The PDK used here is ASAP7 with modified .lib files: the timing, capacitance and power values were changed, while the .lef, .gds and wire RC files are unchanged. All results below are for the modified .lib, and differ from what the original PDK gives.

**src/rtl/load_store_unit.sv**
```systemverilog
// load_store_unit: single-outstanding load/store initiator for a byte-addressed,
// word-wide memory port. Sub-word stores are done as read-modify-write because
// the port always writes four bytes.
module load_store_unit #(
   parameter int MEM_DEPTH      = 4096,
   parameter int REGISTER_WIDTH = 32
) (
   input  logic                      clk,
   input  logic                      rst,
   input  logic                      req_valid,
   output logic                      req_ready,
   input  logic                      req_write,
   input  logic [2:0]                req_funct3,
   input  logic [REGISTER_WIDTH-1:0] req_address,
   input  logic [REGISTER_WIDTH-1:0] req_wdata,
   output logic                      rsp_valid,
   output logic [REGISTER_WIDTH-1:0] rsp_rdata,
   output logic                      rsp_error,
   output logic [REGISTER_WIDTH-1:0] mem_address,
   output logic                      mem_write_en,
   output logic [REGISTER_WIDTH-1:0] mem_write_data,
   input  logic [REGISTER_WIDTH-1:0] mem_read_data
);

   localparam logic [REGISTER_WIDTH-1:0] ADDR_MAX = REGISTER_WIDTH'(MEM_DEPTH - 4);

   typedef enum logic [1:0] {S_IDLE, S_READ, S_WRITE, S_RESP} state_t;

   state_t                      state_q, state_d;
   logic [REGISTER_WIDTH-1:0]   addr_q, addr_d;
   logic [2:0]                  funct3_q, funct3_d;
   logic                        write_q, write_d;
   logic [REGISTER_WIDTH-1:0]   wdata_q, wdata_d;
   logic [REGISTER_WIDTH-1:0]   r_q, r_d;
   logic [REGISTER_WIDTH-1:0]   rsp_rdata_q, rsp_rdata_d;
   logic                        rsp_error_q, rsp_error_d;

   logic f3_illegal, misaligned, out_of_range, req_err;

   // Memory byte address+0 sits in the top byte of the read word, so a load
   // reassembles the little-endian value from the byte lanes in reverse.
   function automatic logic [31:0] load_extract(input logic [2:0] f3, input logic [31:0] r);
      logic [7:0] b0, b1, b2, b3;
      b0 = r[31:24];
      b1 = r[23:16];
      b2 = r[15:8];
      b3 = r[7:0];
      case (f3[1:0])
         2'b00:   load_extract = f3[2] ? {24'h0, b0} : {{24{b0[7]}}, b0};
         2'b01:   load_extract = f3[2] ? {16'h0, b1, b0} : {{16{b1[7]}}, b1, b0};
         default: load_extract = {b3, b2, b1, b0};
      endcase
   endfunction

   // Request legality is judged on the live request, at the accepting edge.
   assign f3_illegal   = req_write ? (req_funct3 > 3'b010)
                                   : (req_funct3 == 3'b011 || req_funct3[2:1] == 2'b11);
   assign misaligned   = (req_funct3[1:0] == 2'b01 && req_address[0])
                      || (req_funct3[1:0] == 2'b10 && req_address[1:0] != 2'b00);
   assign out_of_range = req_address > ADDR_MAX;
   assign req_err      = f3_illegal || misaligned || out_of_range;

   // Next-state logic: capture on accept, sample memory in READ, and load the
   // response registers only on the edge that enters RESP (cleared otherwise).
   always_comb begin
      state_d     = state_q;
      addr_d      = addr_q;
      funct3_d    = funct3_q;
      write_d     = write_q;
      wdata_d     = wdata_q;
      r_d         = r_q;
      rsp_rdata_d = '0;
      rsp_error_d = 1'b0;
      case (state_q)
         S_IDLE: begin
            if (req_valid) begin
               addr_d   = req_address;
               funct3_d = req_funct3;
               write_d  = req_write;
               wdata_d  = req_wdata;
               if (req_err) begin
                  state_d     = S_RESP;
                  rsp_error_d = 1'b1;
               end else if (req_write && req_funct3 == 3'b010) begin
                  state_d = S_WRITE;
               end else begin
                  state_d = S_READ;
               end
            end
         end
         S_READ: begin
            r_d = mem_read_data;
            if (write_q) begin
               state_d = S_WRITE;
            end else begin
               state_d     = S_RESP;
               rsp_rdata_d = load_extract(funct3_q, mem_read_data);
            end
         end
         S_WRITE: state_d = S_RESP;
         S_RESP:  state_d = S_IDLE;
         default: state_d = S_IDLE;
      endcase
   end

   // Merge new store bytes into the word read back; untouched bytes are
   // written back in the write lane order of the port.
   always_comb begin
      case (funct3_q[1:0])
         2'b00:   mem_write_data = {r_q[7:0], r_q[15:8], r_q[23:16], wdata_q[7:0]};
         2'b01:   mem_write_data = {r_q[7:0], r_q[15:8], wdata_q[15:0]};
         default: mem_write_data = wdata_q;
      endcase
   end

   // State and capture registers; reset abandons any request in flight.
   always_ff @(posedge clk or posedge rst) begin
      if (rst) begin
         state_q     <= S_IDLE;
         addr_q      <= '0;
         funct3_q    <= '0;
         write_q     <= 1'b0;
         wdata_q     <= '0;
         r_q         <= '0;
         rsp_rdata_q <= '0;
         rsp_error_q <= 1'b0;
      end else begin
         state_q     <= state_d;
         addr_q      <= addr_d;
         funct3_q    <= funct3_d;
         write_q     <= write_d;
         wdata_q     <= wdata_d;
         r_q         <= r_d;
         rsp_rdata_q <= rsp_rdata_d;
         rsp_error_q <= rsp_error_d;
      end
   end

   assign req_ready    = (state_q == S_IDLE);
   assign rsp_valid    = (state_q == S_RESP) && !rst;
   assign mem_write_en = (state_q == S_WRITE) && !rst;
   assign rsp_rdata    = rsp_rdata_q;
   assign rsp_error    = rsp_error_q;
   assign mem_address  = addr_q;

endmodule

```
**config.mk**
```make
export PLATFORM = asap7
export DESIGN_NAME = load_store_unit
export DESIGN_NICKNAME = d
export VERILOG_FILES = /design/src/rtl/load_store_unit.sv
export SDC_FILE = /design/constraint.sdc
export NUM_CORES = 1
export LEC_CHECK = 0
export BUFFER_PORTS_ARGS = -buffer_cell BUFx3_ASAP7_75t_R
export CORE_UTILIZATION = 45
export CORNER = WC
export DETAILED_ROUTE_END_ITERATION = 16
export GPL_TIMING_DRIVEN = 0
export PLACE_DENSITY = 0.75
export REMOVE_ABC_BUFFERS = 1
export SLEW_MARGIN = 20
export SYNTH_ARGS = -nofsm -noshare
export SYNTH_HDL_FRONTEND = slang
export SYNTH_SLANG_ARGS = --single-unit
export TNS_END_PERCENT = 5
export WC_NLDM_LIB_FILES = /design/modified/asap7sc7p5t_AO_RVT_SS_nldm_211120.lib /design/modified/asap7sc7p5t_INVBUF_RVT_SS_nldm_220122.lib /design/modified/asap7sc7p5t_OA_RVT_SS_nldm_211120.lib /design/modified/asap7sc7p5t_SIMPLE_RVT_SS_nldm_211120.lib /design/modified/asap7sc7p5t_SEQ_RVT_SS_nldm_220123.lib
```
**constraint.sdc**
```tcl
# times in ps, capacitances in fF
create_clock -name clk -period 990 [get_ports clk]
set_clock_uncertainty 5 [all_clocks]
set_input_delay 247.5 -clock clk [delete_from_list [all_inputs] [get_ports clk]]
set_output_delay 247.5 -clock clk [all_outputs]
set_load 2 [all_outputs]
```
**asap7_excerpts/config.mk**
```make
# Excerpt of asap7/config.mk
# A value set with ?= is a default, which the design's own settings replace.
export DONT_USE_CELLS          = *x1p*_ASAP7* *xp*_ASAP7*
export DONT_USE_CELLS          += SDF* ICG*
export IO_PLACER_H             ?= M4
export IO_PLACER_V             ?= M5
export PLACE_DENSITY ?= 0.60
export MIN_ROUTING_LAYER       ?= M2
export MIN_CLK_ROUTING_LAYER   ?= M4
export MAX_ROUTING_LAYER       ?= M7
```
**asap7_excerpts/tech.lef**
```lef
# Excerpt of asap7/lef/asap7_tech_1x_201209.lef
LAYER M2
  TYPE ROUTING ;
  DIRECTION HORIZONTAL ;
  WIDTH 0.018 ;
  PITCH 0.045 0.036 ;
END M2
LAYER M3
  TYPE ROUTING ;
  DIRECTION VERTICAL ;
  PITCH 0.036 ;
  WIDTH 0.018 ;
END M3
LAYER M4
  TYPE ROUTING ;
  DIRECTION HORIZONTAL ;
  PITCH 0.048 ;
  WIDTH 0.024 ;
END M4
LAYER M5
  TYPE ROUTING ;
  DIRECTION VERTICAL ;
  PITCH 0.048 ;
  WIDTH 0.024 ;
END M5
LAYER M6
  TYPE ROUTING ;
  DIRECTION HORIZONTAL ;
  PITCH 0.064 ;
  WIDTH 0.032 ;
END M6
LAYER M7
  TYPE ROUTING ;
  DIRECTION VERTICAL ;
  PITCH 0.064 ;
  WIDTH 0.032 ;
  TYPE ROUTING ;
  DIRECTION VERTICAL ;
END M7
# Excerpt of asap7/lef/asap7sc7p5t_28_R_1x_220121a.lef
SITE asap7sc7p5t
  CLASS CORE ;
  SIZE 0.054 BY 0.270 ;
END asap7sc7p5t
```
**asap7_excerpts/setRC.tcl**
```tcl
# Excerpt of asap7/setRC.tcl
# Resistance in kohm and capacitance in fF, per um of wire. Final timing uses extracted values instead.
set_layer_rc -layer M2 -resistance 4.62311E-02 -capacitance 1.84542E-01
set_layer_rc -layer M3 -resistance 3.63251E-02 -capacitance 1.53955E-01
set_layer_rc -layer M4 -resistance 2.03083E-02 -capacitance 1.89434E-01
set_layer_rc -layer M5 -resistance 1.93005E-02 -capacitance 1.71593E-01
set_layer_rc -layer M6 -resistance 1.18619E-02 -capacitance 1.76146E-01
set_layer_rc -layer M7 -resistance 1.25311E-02 -capacitance 1.47030E-01
set_wire_rc -signal -resistance 3.23151E-02 -capacitance 1.73323E-01
set_wire_rc -clock -resistance 5.13971E-02 -capacitance 1.44549E-01
```
**asap7_excerpts/modified/cells.lib**
```liberty
/* modified .lib: these are not the original PDK's values */
/* An excerpt, not the whole library; the values are the modified ones that the flow read. It holds,
   for a selection of cell families, the type with the most instances after synthesis of run 1. Some
   cells of the worst setup path after synthesis of run 1 are included. Some of that path's arcs
   have their delay table, with only the index points near the path's slews and loads. Further
   tables are examples, with their first few index points only. Units and nominal conditions, the
   same in each file, are given once. Everything else is left out. */
/* /design/modified/asap7sc7p5t_AO_RVT_SS_nldm_211120.lib (modified) */
library (asap7sc7p5t_AO_RVT_SS_nldm_211120) {
  delay_model : table_lookup;
  capacitive_load_unit (1,ff);
  leakage_power_unit : "1pW";
  time_unit : "1ps";
  voltage_unit : "1V";
  nom_voltage : 0.63;
  lu_table_template (delay_template_7x7_x1) {
    variable_1 : input_net_transition;
    variable_2 : total_output_net_capacitance;
  }
  cell (AO21x1_ASAP7_75t_R) {
    area : 0.08748;
    leakage_power () {
      value : 2568.87;
    }
    pin (Y) {
      direction : output;
      function : "(A1 * A2) + (B)";
      max_capacitance : 46.08;
      timing () {
        related_pin : "A1";
        timing_sense : positive_unate;
        timing_type : combinational;
        cell_rise (delay_template_7x7_x1) {
          index_1 ("5, 10, 20");
          index_2 ("0.72, 1.44");
          values ( \
            "22.3227, 27.0728", \
            "23.465, 28.2179", \
            "25.6744, 30.3963" \
          );
        }
      }
    }
    pin (A1) {
      direction : input;
      capacitance : 0.550521;
    }
    pin (A2) {
      direction : input;
      capacitance : 0.56523;
    }
    pin (B) {
      direction : input;
      capacitance : 0.566181;
    }
  }
}
/* /design/modified/asap7sc7p5t_INVBUF_RVT_SS_nldm_220122.lib (modified) */
library (asap7sc7p5t_INVBUF_RVT_SS_nldm_211120) {
  lu_table_template (delay_template_7x7_x1) {
    variable_1 : input_net_transition;
    variable_2 : total_output_net_capacitance;
  }
  cell (BUFx2_ASAP7_75t_R) {
    area : 0.0729;
    leakage_power () {
      value : 1621.87;
    }
    pin (Y) {
      direction : output;
      function : "A";
      max_capacitance : 92.16;
      timing () {
        related_pin : "A";
        timing_sense : positive_unate;
        timing_type : combinational;
        cell_rise (delay_template_7x7_x1) {
          index_1 ("5, 10");
          index_2 ("1.44, 2.88, 5.76");
          values ( \
            "15.3765, 18.714, 24.8002", \
            "16.5716, 19.9241, 25.9477" \
          );
        }
      }
    }
    pin (A) {
      direction : input;
      capacitance : 0.45585;
    }
  }
  cell (INVx1_ASAP7_75t_R) {
    area : 0.04374;
    leakage_power () {
      value : 891.019;
    }
    pin (Y) {
      direction : output;
      function : "!A";
      max_capacitance : 46.08;
      timing () {
        related_pin : "A";
        timing_sense : negative_unate;
        timing_type : combinational;
        cell_rise (delay_template_7x7_x1) {
          index_1 ("5, 10");
          index_2 ("23.04, 46.08");
          values ( \
            "96.2079, 188.885", \
            "97.3167, 190.007" \
          );
        }
      }
    }
    pin (A) {
      direction : input;
      capacitance : 0.648218;
    }
  }
}
/* /design/modified/asap7sc7p5t_OA_RVT_SS_nldm_211120.lib (modified) */
library (asap7sc7p5t_OA_RVT_SS_nldm_211120) {
  lu_table_template (delay_template_7x7_x1) {
    variable_1 : input_net_transition;
    variable_2 : total_output_net_capacitance;
  }
  power_lut_template (power_template_7x7_x1) {
    variable_1 : input_transition_time;
    variable_2 : total_output_net_capacitance;
  }
  cell (OA21x2_ASAP7_75t_R) {
    area : 0.10206;
    leakage_power () {
      value : 3718.56;
    }
    pin (Y) {
      direction : output;
      function : "(A1 * B) + (A2 * B)";
      max_capacitance : 92.16;
      timing () {
        related_pin : "A1";
        timing_sense : positive_unate;
        timing_type : combinational;
        cell_rise (delay_template_7x7_x1) {
          index_1 ("5, 10");
          index_2 ("1.44, 2.88");
          values ( \
            "27.7815, 33.1195", \
            "29.1901, 34.5355" \
          );
        }
      }
      internal_power () {
        related_pin : "B";
        when : "(!A1 * A2)";
        rise_power (power_template_7x7_x1) {
          index_1 ("5, 10, 20");
          index_2 ("1.44, 2.88");
          values ( \
            "0.144537, 0.150886", \
            "0.142514, 0.14864", \
            "0.139099, 0.144646" \
          );
        }
      }
    }
    pin (A1) {
      direction : input;
      capacitance : 0.471965;
    }
    pin (A2) {
      direction : input;
      capacitance : 0.49949;
    }
    pin (B) {
      direction : input;
      capacitance : 0.489079;
    }
  }
}
/* /design/modified/asap7sc7p5t_SIMPLE_RVT_SS_nldm_211120.lib (modified) */
library (asap7sc7p5t_SIMPLE_RVT_SS_nldm_211120) {
  lu_table_template (delay_template_7x7_x1) {
    variable_1 : input_net_transition;
    variable_2 : total_output_net_capacitance;
  }
  power_lut_template (power_template_7x7_x1) {
    variable_1 : input_transition_time;
    variable_2 : total_output_net_capacitance;
  }
  cell (AND2x2_ASAP7_75t_R) {
    area : 0.08748;
    leakage_power () {
      value : 3161.84;
    }
    pin (Y) {
      direction : output;
      function : "(A * B)";
      max_capacitance : 92.16;
    }
    pin (A) {
      direction : input;
      capacitance : 0.443021;
    }
    pin (B) {
      direction : input;
      capacitance : 0.485484;
    }
  }
  cell (AND3x1_ASAP7_75t_R) {
    area : 0.08748;
    pin (Y) {
      direction : output;
      function : "(A * B * C)";
      max_capacitance : 46.08;
      timing () {
        related_pin : "C";
        timing_sense : positive_unate;
        timing_type : combinational;
        cell_rise (delay_template_7x7_x1) {
          index_1 ("160, 320");
          index_2 ("1.44, 2.88");
          values ( \
            "40.3268, 47.1743", \
            "49.2099, 56.4517" \
          );
        }
      }
    }
    pin (A) {
      direction : input;
      capacitance : 0.543181;
    }
    pin (B) {
      direction : input;
      capacitance : 0.506022;
    }
    pin (C) {
      direction : input;
      capacitance : 0.50524;
    }
  }
  cell (NAND2x1_ASAP7_75t_R) {
    area : 0.08748;
    leakage_power () {
      value : 1111.69;
    }
    pin (Y) {
      direction : output;
      function : "(!A) + (!B)";
      max_capacitance : 46.08;
      timing () {
        related_pin : "A";
        timing_sense : negative_unate;
        timing_type : combinational;
        cell_rise (delay_template_7x7_x1) {
          index_1 ("5, 10");
          index_2 ("0.72, 1.44");
          values ( \
            "13.1337, 17.2982", \
            "14.5763, 18.7766" \
          );
        }
      }
      internal_power () {
        related_pin : "B";
        rise_power (power_template_7x7_x1) {
          index_1 ("5, 10");
          index_2 ("0.72, 1.44");
          values ( \
            "0.134706, 0.138919", \
            "0.129173, 0.134449" \
          );
        }
      }
    }
    pin (A) {
      direction : input;
      capacitance : 1.14687;
    }
    pin (B) {
      direction : input;
      capacitance : 1.14631;
    }
  }
  cell (NOR2x1_ASAP7_75t_R) {
    area : 0.08748;
    leakage_power () {
      value : 1514.83;
    }
    pin (Y) {
      direction : output;
      function : "(!A * !B)";
      max_capacitance : 46.08;
      timing () {
        related_pin : "A";
        timing_sense : negative_unate;
        timing_type : combinational;
        cell_rise (delay_template_7x7_x1) {
          index_1 ("5, 10, 20");
          index_2 ("0.72, 1.44, 2.88");
          values ( \
            "11.1558, 14.8758, 22.2348", \
            "12.4614, 16.2091, 23.5983", \
            "14.7218, 18.4974, 25.9316" \
          );
        }
      }
    }
    pin (A) {
      direction : input;
      capacitance : 1.12825;
    }
    pin (B) {
      direction : input;
      capacitance : 1.14678;
    }
  }
  cell (OR4x1_ASAP7_75t_R) {
    area : 0.10206;
    leakage_power () {
      value : 1105.26;
    }
    pin (Y) {
      direction : output;
      function : "(A) + (B) + (C) + (D)";
      max_capacitance : 46.08;
      timing () {
        related_pin : "A";
        timing_sense : positive_unate;
        timing_type : combinational;
        cell_rise (delay_template_7x7_x1) {
          index_1 ("5, 10");
          index_2 ("0.72, 1.44");
          values ( \
            "11.7933, 14.7786", \
            "12.9397, 15.9256" \
          );
        }
      }
    }
    pin (A) {
      direction : input;
      capacitance : 0.45981;
    }
    pin (B) {
      direction : input;
      capacitance : 0.4232;
    }
    pin (C) {
      direction : input;
      capacitance : 0.419858;
    }
    pin (D) {
      direction : input;
      capacitance : 0.435705;
    }
  }
  cell (TIEHIx1_ASAP7_75t_R) {
    area : 0.04374;
    leakage_power () {
      value : 1.42194;
    }
    pin (H) {
      direction : output;
      function : "1";
    }
  }
}
/* /design/modified/asap7sc7p5t_SEQ_RVT_SS_nldm_220123.lib (modified) */
library (asap7sc7p5t_SEQ_RVT_SS_nldm_220123) {
  lu_table_template (delay_template_7x7) {
    variable_1 : input_net_transition;
    variable_2 : total_output_net_capacitance;
  }
  power_lut_template (passive_power_template_7x1) {
    variable_1 : input_transition_time;
  }
  cell (DFFASRHQNx1_ASAP7_75t_R) {
    area : 0.37908;
    leakage_power () {
      value : 7207.9;
    }
    pin (QN) {
      direction : output;
      function : "IQN";
      max_capacitance : 46.08;
      timing () {
        related_pin : "CLK";
        timing_sense : non_unate;
        timing_type : rising_edge;
        cell_rise (delay_template_7x7) {
          index_1 ("5, 10, 20");
          index_2 ("0.72, 1.44, 2.88");
          values ( \
            "80.6899, 89.3898, 103.816", \
            "82.6608, 91.3765, 105.799", \
            "86.6394, 95.3634, 109.787" \
          );
        }
      }
    }
    pin (CLK) {
      direction : input;
      capacitance : 0.499079;
      internal_power () {
        when : "(!D * !RESETN * !SETN * !QN)";
        rise_power (passive_power_template_7x1) {
          index_1 ("5, 10");
          values ( \
            "0.208023, 0.206482" \
          );
        }
      }
    }
    pin (D) {
      direction : input;
      capacitance : 0.606983;
    }
    pin (RESETN) {
      direction : input;
      capacitance : 0.809629;
    }
    pin (SETN) {
      direction : input;
      capacitance : 1.18037;
    }
    ff (IQN,IQNN) {
      clear : "!SETN";
      clocked_on : "CLK";
      next_state : "!D";
      preset : "!RESETN";
    }
  }
}
```
# results with the modified .lib
# The excerpt's cells in the synthesized netlist of run 1
# synth_cell_usage
lib_cell,n,area_um2
DFFASRHQNx1,127,48.143
OA21x2,110,11.227
INVx1,79,3.455
NAND2x1,53,4.636
AO21x1,52,4.549
AND2x2,49,4.287
BUFx2,36,2.624
AND3x1,14,1.225
OR4x1,5,0.510
NOR2x1,1,0.087
TIEHIx1,1,0.044
types not in the excerpt (11),46,5.220
all cells,573,86.007

# Slew, load and delay along the worst setup path after synthesis of run 1
# OpenSTA, ideal clock, no wires.
# synth_launch
kind,input to output
input_arrival_ps,247.5
# synth_arcs
lib_cell,arc,edge_in_out,input_slew_ps,fanout,load_cap_fF,arc_delay_ps
INVx1,A->Y,fall->rise,0.0,128,103.33,418.0
AND3x1,C->Y,rise->rise,920.0,1,2.00,85.9
# synth_capture
arrival_ps,751.4
t_required_ps,737.5
slack_ps,-13.9

# results with the modified .lib
==> flow_summary.json, run 1 <==
{
  "portBuffers": 202,
  "synth.cell_area_um2": 86.01,
  "start_util": 0.4627,
  "overflow": 0,
  "drtAntennaViolNets": 0,
  "cp-start-kind": "flop",
  "rsz0062_at_grt": "false",
  "hold_start": "r_q[8]",
  "ir_drop_v": 0.001724,
  "dp_slack_ps": 394.7,
  "total_power_mw": 0.6579,
  "grt_usage": 0.09338,
  "final_cell_area_um2": 118.8,
  "async_reset_ff_frac": 1.000,
  "dp_hpwl_um": 1417,
  "multiInputGateArea_um2": 30.95,
  "status": "completed",
  "n_antenna_cell": 0,
  "syn_avg_cell_area_um2": 0.1501,
  "leakage_nw": 1647,
  "cts_setup_buffers": 0,
  "pin_count": 203,
  "synthFlopType": "DFFASRHQNx1",
  "crit_path_max_fanout": 16,
  "clk_path_buf_depth": 2,
  "final_util": 0.6391,
  "cts_num_sinks": 127,
  "rows": 50,
  "wl_per_cell_um": 1.864,
  "root_buffer": "BUFx4",
  "synthCells": 573,
  "viasPerCell": 6.134,
  "powerDensity_nw_per_um2": 5537,
  "worst_skew_pair.late_latency_ps": 68,
  "arrival_ps": 416,
  "dr.pass1.iters": 3,
  "crit_slowest_cell": "DFFASRHQNx1",
  "report.final.slew_viol_count": 0,
  "wl_um": 1877,
  "slew-limit-headroom": 0.2839,
  "dieHeight_um": 15.82,
  "worstPathCellList": "NAND2x1 -> AOI21x1 -> BUFx3",
  "cp-startpoint": "funct3_q[0]",
  "ctsResizeCount": 0,
  "final-seq-area_um2": 48.14,
  "die_w_um": 15.82,
  "ctsHoldBuffers": 0,
  "synth_cell_types": 22,
  "fin_crit_sh": 0.6755,
  "yosysSeqAreaShare": 0.5598,
  "fp.coreArea_um2": 185.9,
  "criticalPathCategory": "reg -> out",
  "cp_top_family": "flip-flops",
  "numCtsBuffers": 17,
  "drive_gt1_frac": 0.4620,
  "worstReg2RegStart": "state_q[1]",
  "worst_slew_pin_slew_ps": 229.2,
  "ys_seq_elements": 127,
  "die_area_um2": 250.4,
  "worst_setup_path_end_kind": "output pin",
  "slowest_delay_ps": 154,
  "drc": 0,
  "required_ps": 738,
  "path_buf_inv": 1,
  "setup_violations": 0,
  "fmax_mhz": 1495,
  "place_area_um2": 112.4,
  "grt_start_max_net_pins": 47,
  "cts_tree": "done",
  "dr.first_iter.drc_count": 103,
  "hold_violations": 0,
  "fill_cells": 999,
  "grt_pass1_wl_um": 2968,
  "min_path_type": "reg -> reg",
  "syn_to_final_growth_pct": 38.14,
  "min_period_ps": 668.7,
  "clk_pin_slew_ps": 13,
  "routabilityCongestion": 0.5566,
  "via_count": 6177,
  "max_cap_viol_count": 0,
  "cts.htree.levels": 4,
  "grt_pass1_vias": 6007,
  "ys_warn_count": 1,
  "setup_ws_ps": 321.3,
  "final_nets": 997
}
## tightest hold or removal path, cell delays in order (launching register included)
cell,delay (ps)
DFFASRHQNx1,89
NAND2x1,15
OA21x2,21
## area by class of cell
cell class	instances	share of cell area
inverter	79	0.02945
clock inverter	9	0.008345
tie	127	0.04675
multi-input combinational	321	0.2605
tap	100	0.02454
sequential	127	0.4052
timing repair buffer	221	0.1799
clock buffer	23	0.04528
## path summary, 6_finish.rpt
| kind | cells past startpoint | slack (ps) | to |
|---|---|---|---|
| setup / recovery | 3 | 321 | mem_write_data[12] |
| hold / removal | 2 | 97 | r_q[8] |
| setup reg to reg | 7 | 561 | wdata_q[18] |
| hold reg to reg | 2 | 97 | r_q[8] |
| max in group asynchronous | 4 | 715 | rsp_rdata[5] |
| min in group asynchronous | 2 | 172 | mem_address[20] |
## power breakdown
group / internal, mW / switching (mW) / total [mW]
Combinational: 0.157 / 0.138 / 0.296
Clock: 0.0941 / 0.0544 / 0.149
Sequential: 0.182 / 0.0314 / 0.213
## cells by family after synthesis
logic type | count (synthesis) | share of synthesized area
buffers and inverters | 124 | 0.07984
AO/OA/AOI/OAI | 190 | 0.2233
other | 1 | 0.0005086
flip-flops | 127 | 0.5598
AND/OR/NAND/NOR | 131 | 0.1366
## cell usage after synthesis, types with 2 or more instances
cell         instances  area share
NAND2x1             53       0.054
DFFASRHQNx1        127        0.56
OR3x1                2      0.0020
AND4x1               3      0.0036
AND3x1              14       0.014
BUFx3                9      0.0092
AO21x1              52       0.053
AOI21x1             24       0.033
INVx1               79       0.040
BUFx2               36       0.031
OR5x1                2      0.0027
OR4x1                5      0.0059
AND2x2              49       0.050
OA21x2             110        0.13
## flip-flops by register name (all words and copies together), names as in the netlist
signal and count:
write_q 1, state_q 2, rsp_error 1, rsp_rdata 32
funct3_q 3, mem_address 32, wdata_q 32, r_q 24
## cell usage in the layout (no fill, tap or decap), drive strengths merged, types with 2 or more instances in the layout
cell type,count
BUF,244
DFFASRHQN,127
TIEHI,127
OA21,110
INV,87
NAND2,54
AO21,52
AND2,50
AOI21,24
AND3,14
OR4,5
AND4,3
OR3,2
OR5,2
## routing by layer
metal  track usage  routed length (µm)  up-vias
M1               -                   -     2352
M2          0.1999                 651     3358
M3          0.1680                 833      374
M4         0.06440                 305       93
M5         0.03288                  87        0
M6               0                   0        0
M7               0                   0        -
## stage by stage
stage          hold slack [ps]  setup TNS (ps)  std cells
5_1_grt                  100.1               0       1007
3_3_place_gp             97.28          -144.6        956
2_1_floorplan            95.85          -13.92        654
3_5_place_dp             97.34               0        975
6_report                 97.19               0       1007
4_1_cts                  97.94               0       1007
(Power assumes the default switching activity.)
==> run 2: changes to the inputs <==
ABC_AREA = 1   (was default)
PLACE_DENSITY = 0.71   (was 0.75)
clock period = 680 ps   (was 990 ps; I/O delays follow)
# results with the modified .lib
==> flow_summary.json, run 2 <==
{
  "worst_slew_pin_slew_ps": 205.0,
  "async_reset_ff_frac": 1.000,
  "drc": 0,
  "die_w_um": 16.05,
  "worst_skew_pair.late_latency_ps": 69,
  "yosysSeqAreaShare": 0.5416,
  "synthCells": 621,
  "syn_avg_cell_area_um2": 0.1431,
  "ys_warn_count": 1,
  "fill_cells": 1065,
  "min_path_type": "reg -> reg",
  "hold_violations": 0,
  "min_period_ps": 558.1,
  "fin_crit_sh": 0.8208,
  "dr.first_iter.drc_count": 210,
  "n_antenna_cell": 0,
  "pin_count": 203,
  "slew-limit-headroom": 0.3594,
  "synth_cell_types": 25,
  "dp.cells": 1017,
  "rows": 51,
  "start_util": 0.4616,
  "drtAntennaViolNets": 0,
  "total_power_mw": 0.8887,
  "fin_tns_setup_ps": 0,
  "setup_ws_ps": 121.9,
  "fmax_mhz": 1792,
  "overflow": 0,
  "cts_setup_buffers": 0,
  "leakage_nw": 1577,
  "via_count": 6444,
  "setup_violations": 0,
  "arrival_ps": 383,
  "cts_num_sinks": 127,
  "required_ps": 505,
  "clk_path_buf_depth": 2,
  "ctsHoldBuffers": 0,
  "die_area_um2": 257.7,
  "cp-start-kind": "flop",
  "cts_tree": "done",
  "final_util": 0.6163,
  "wl_um": 1922,
  "grt_pass1_wl_um": 3080,
  "dr.pass1.iters": 2,
  "ctsResizeCount": 0,
  "grt_pass1_vias": 6076,
  "yosysTopAreaCellShare": 0.5416,
  "synthFlopType": "DFFASRHQNx1",
  "dp_slack_ps": 178.2,
  "numCtsBuffers": 17,
  "cts.htree.levels": 4,
  "powerDensity_nw_per_um2": 7487,
  "wl_per_cell_um": 1.832,
  "synth_common_cells": "127 x DFFASRHQNx1, 102 x AO21x1, 97 x INVx1",
  "fin_cells": 1049,
  "crit_path_max_fanout": 54,
  "synth.cell_area_um2": 88.89,
  "viasPerCell": 6.143,
  "fp.coreArea_um2": 192.6,
  "yosysMostFrequentCell": "DFFASRHQNx1",
  "final_common_cell": "BUFx3",
  "final_cell_mix": "203 x BUFx3, 127 x DFFASRHQNx1, 127 x TIEHIx1",
  "rsz0062_at_grt": "false",
  "portBuffers": 202,
  "drive_gt1_frac": 0.3147,
  "routabilityCongestion": 0.5506,
  "max_cap_viol_count": 0,
  "netlist_top_cells_area": "DFFASRHQNx1 54%, AO21x1 10%, AND3x1 8.0%",
  "report.final.slew_viol_count": 0,
  "status": "completed",
  "final-seq-area_um2": 48.14,
  "worst_setup_path_end_kind": "output pin",
  "syn_to_final_growth_pct": 33.53,
  "criticalPathCategory": "reg -> out",
  "final_nets": 1037,
  "grt_start_max_net_pins": 55,
  "yosysTopAreaCell": "DFFASRHQNx1",
  "root_buffer": "BUFx4",
  "dieHeight_um": 16.05,
  "multiInputGateArea_um2": 31.62,
  "dp_hpwl_um": 1439,
  "ir_drop_v": 0.002652,
  "clk_pin_slew_ps": 13,
  "ys_seq_elements": 127,
  "grt_usage": 0.09266
}
## run 2: report_power, final
part	internal [mW]	switching [mW]	total, mW
combinational	0.171	0.221	0.394
clock	0.124	0.0752	0.199
sequential	0.255	0.0404	0.296
total	0.550	0.337	0.889
## run 2: cell type report
type / count / share of cell area
clock inverter: 7 / 0.004668
tap: 102 / 0.02506
multi-input combinational: 343 / 0.2664
tie: 127 / 0.04680
timing repair buffer: 215 / 0.1698
inverter: 103 / 0.03906
clock buffer: 25 / 0.04262
sequential: 127 / 0.4056
## run 2: path summary, 6_finish.rpt
kind	start	depth (start not counted)	end	slack [ps]
worst max-delay path	state_q[1]	2	req_ready	122
worst min-delay path	mem_address[15]	2	mem_address[15]	92
worst max register to register	state_q[1]	4	wdata_q[1]	287
worst min register to register	mem_address[15]	2	mem_address[15]	92
max in group asynchronous	rst	4	rsp_rdata[2]	472
min in group asynchronous	rst	2	mem_address[6]	95
## run 2: cell families after synthesis
group / count (synthesis) / synth area share
flops: 127 / 0.5416
compound gates: 146 / 0.1579
buf+inv: 150 / 0.1022
simple gates: 197 / 0.1978
other cells: 1 / 0.0004920
## run 2: metrics by stage
stage | hold slack [ps] | cell area, µm²
after floorplan | 89.96 | 89.93
after global placement | 91.78 | 110.6
after detailed placement | 91.98 | 113.1
after CTS | 92.01 | 118.7
after global routing | 92.52 | 118.7
final | 91.86 | 118.7
## run 2: worst max-delay path, stage by stage (launching register included)
cell and delay, ps:
DFFASRHQNx1 152, AND2x2 103, BUFx3 40
## run 2: routing by layer
metal / routed length, µm / global-route usage / up-vias
M1: - / - / 2456
M2: 725 / 0.2122 / 3448
M3: 825 / 0.1584 / 450
M4: 282 / 0.05928 / 90
M5: 90 / 0.03328 / 0
M6: 0 / 0 / 0
M7: 0 / 0 / -
==> run 3: changes to the inputs <==
PLACE_DENSITY = 0.74   (was 0.71)
clock period = 470 ps   (was 680 ps; I/O delays follow)
# results with the modified .lib
==> flow_summary.json, run 3 (synthesized netlist as in run 2, its figures left out) <==
{
  "multiInputGateArea_um2": 31.71,
  "dr.first_iter.drc_count": 106,
  "endpoint": "req_ready",
  "routabilityCongestion": 0.5700,
  "fill_cells": 1055,
  "max_cap_viol_count": 0,
  "min_period_ps": 454.3,
  "ff2ff_setup_slack_ps": 97,
  "dr.pass1.iters": 4,
  "setup_ws_ps": 15.74,
  "worst_slew_pin_slew_ps": 165.2,
  "worstReg2RegStart": "state_q[1]",
  "root_buffer": "BUFx4",
  "cp-start-kind": "flop",
  "dieHeight_um": 16.05,
  "final_cell_mix": "205 x BUFx3, 127 x DFFASRHQNx1, 127 x TIEHIx1",
  "fin_crit_sh": 0.9665,
  "grt_pass1_wl_um": 3079,
  "fin_hold_ws_ps": 40.95,
  "criticalPathCategory": "reg -> out",
  "arrival_ps": 332,
  "pin_count": 203,
  "final-seq-area_um2": 48.14,
  "status": "completed",
  "hold_violations": 0,
  "cts_tree": "done",
  "worst_setup_path_end_kind": "output pin",
  "fmax_mhz": 2201,
  "ir_drop_v": 0.003504,
  "final_nets": 1039,
  "required_ps": 348,
  "rows": 51,
  "grt_usage": 0.09289,
  "crit_path_max_fanout": 54,
  "ctsHoldBuffers": 0,
  "dp_slack_ps": 45.76,
  "n_antenna_cell": 0,
  "dp_hpwl_um": 1444,
  "die_area_um2": 257.7,
  "via_count": 6452,
  "total_power_mw": 1.311,
  "clk_path_buf_depth": 2,
  "numCtsBuffers": 17,
  "setup_violations": 0,
  "syn_to_final_growth_pct": 34.64,
  "slew-limit-headroom": 0.4839,
  "wl_um": 1943,
  "start_util": 0.4616,
  "final_cell_area_um2": 119.7,
  "drtAntennaViolNets": 0,
  "report.final.slew_viol_count": 0,
  "die_w_um": 16.05,
  "powerDensity_nw_per_um2": 10960,
  "drc": 0,
  "drive_gt1_frac": 0.3161,
  "final_common_cell": "BUFx3",
  "portBuffers": 202,
  "clk_pin_slew_ps": 14,
  "grt_pass1_vias": 5992,
  "grt_start_max_net_pins": 55,
  "wl_per_cell_um": 1.849,
  "min_path_type": "in -> async",
  "rsz0062_at_grt": "false",
  "fp.coreArea_um2": 192.6,
  "r2r_end": "mem_address[8]",
  "r2r_cells": 3,
  "worst_skew_pair.late_latency_ps": 71,
  "place_area_um2": 113.1,
  "viasPerCell": 6.139,
  "overflow": 0,
  "cts_num_sinks": 127,
  "leakage_nw": 1596,
  "cts.htree.levels": 4,
  "cp-startpoint": "state_q[1]"
}
[run 3: repair_timing]
action	CTS	global route
endpoints found under the setup margin	25	21
gates resized for setup	3	1
setup buffers	0	2
[run 3: worst min path at each step]
stage / cells past startpoint / endpoint / slack (ps)
floorplan: 2 / r_q[16] / 90
global placement: 2 / wdata_q[15] / 92
detailed placement: 2 / mem_address[25] / 92
CTS: 2 / mem_address[4] / 40
global route: 2 / mem_address[4] / 36
finish: 2 / mem_address[4] / 41
[run 3: where the power goes]
group	switching (mW)	leakage [nW]	total, mW	internal (mW)
clock network	0.115	112	0.309	0.194
logic	0.324	986	0.576	0.251
registers	0.0571	498	0.426	0.369
[run 3: critical path: stages (launching register included)]
cell and delay (ps):
DFFASRHQNx1 156, AND2x6 60, BUFx3 29
[run 3: metrics by stage]
stage          std cells  setup TNS (ps)    util
6_report            1051               0  0.6215
3_3_place_gp        1004          -34154  0.5742
3_5_place_dp        1017               0  0.5873
4_1_cts             1049               0  0.6204
5_1_grt             1051               0  0.6215
2_1_floorplan        700          -11408       -
[run 3: routing by layer]
metal / up-vias / GRT usage / wire (µm)
M1: 2460 / - / -
M2: 3444 / 0.2125 / 725
M3: 459 / 0.1591 / 829
M4: 89 / 0.06336 / 310
M5: 0 / 0.02919 / 76
M6: 0 / 0 / 0
M7: - / 0 / 0
[run 3: cell type report]
type,count,share of cell area
tap,102,0.02485
clock inverter,10,0.008527
sequential,127,0.4022
timing repair buffer,217,0.1701
tie,127,0.04641
inverter,103,0.03898
clock buffer,22,0.04398
multi-input combinational,343,0.2650
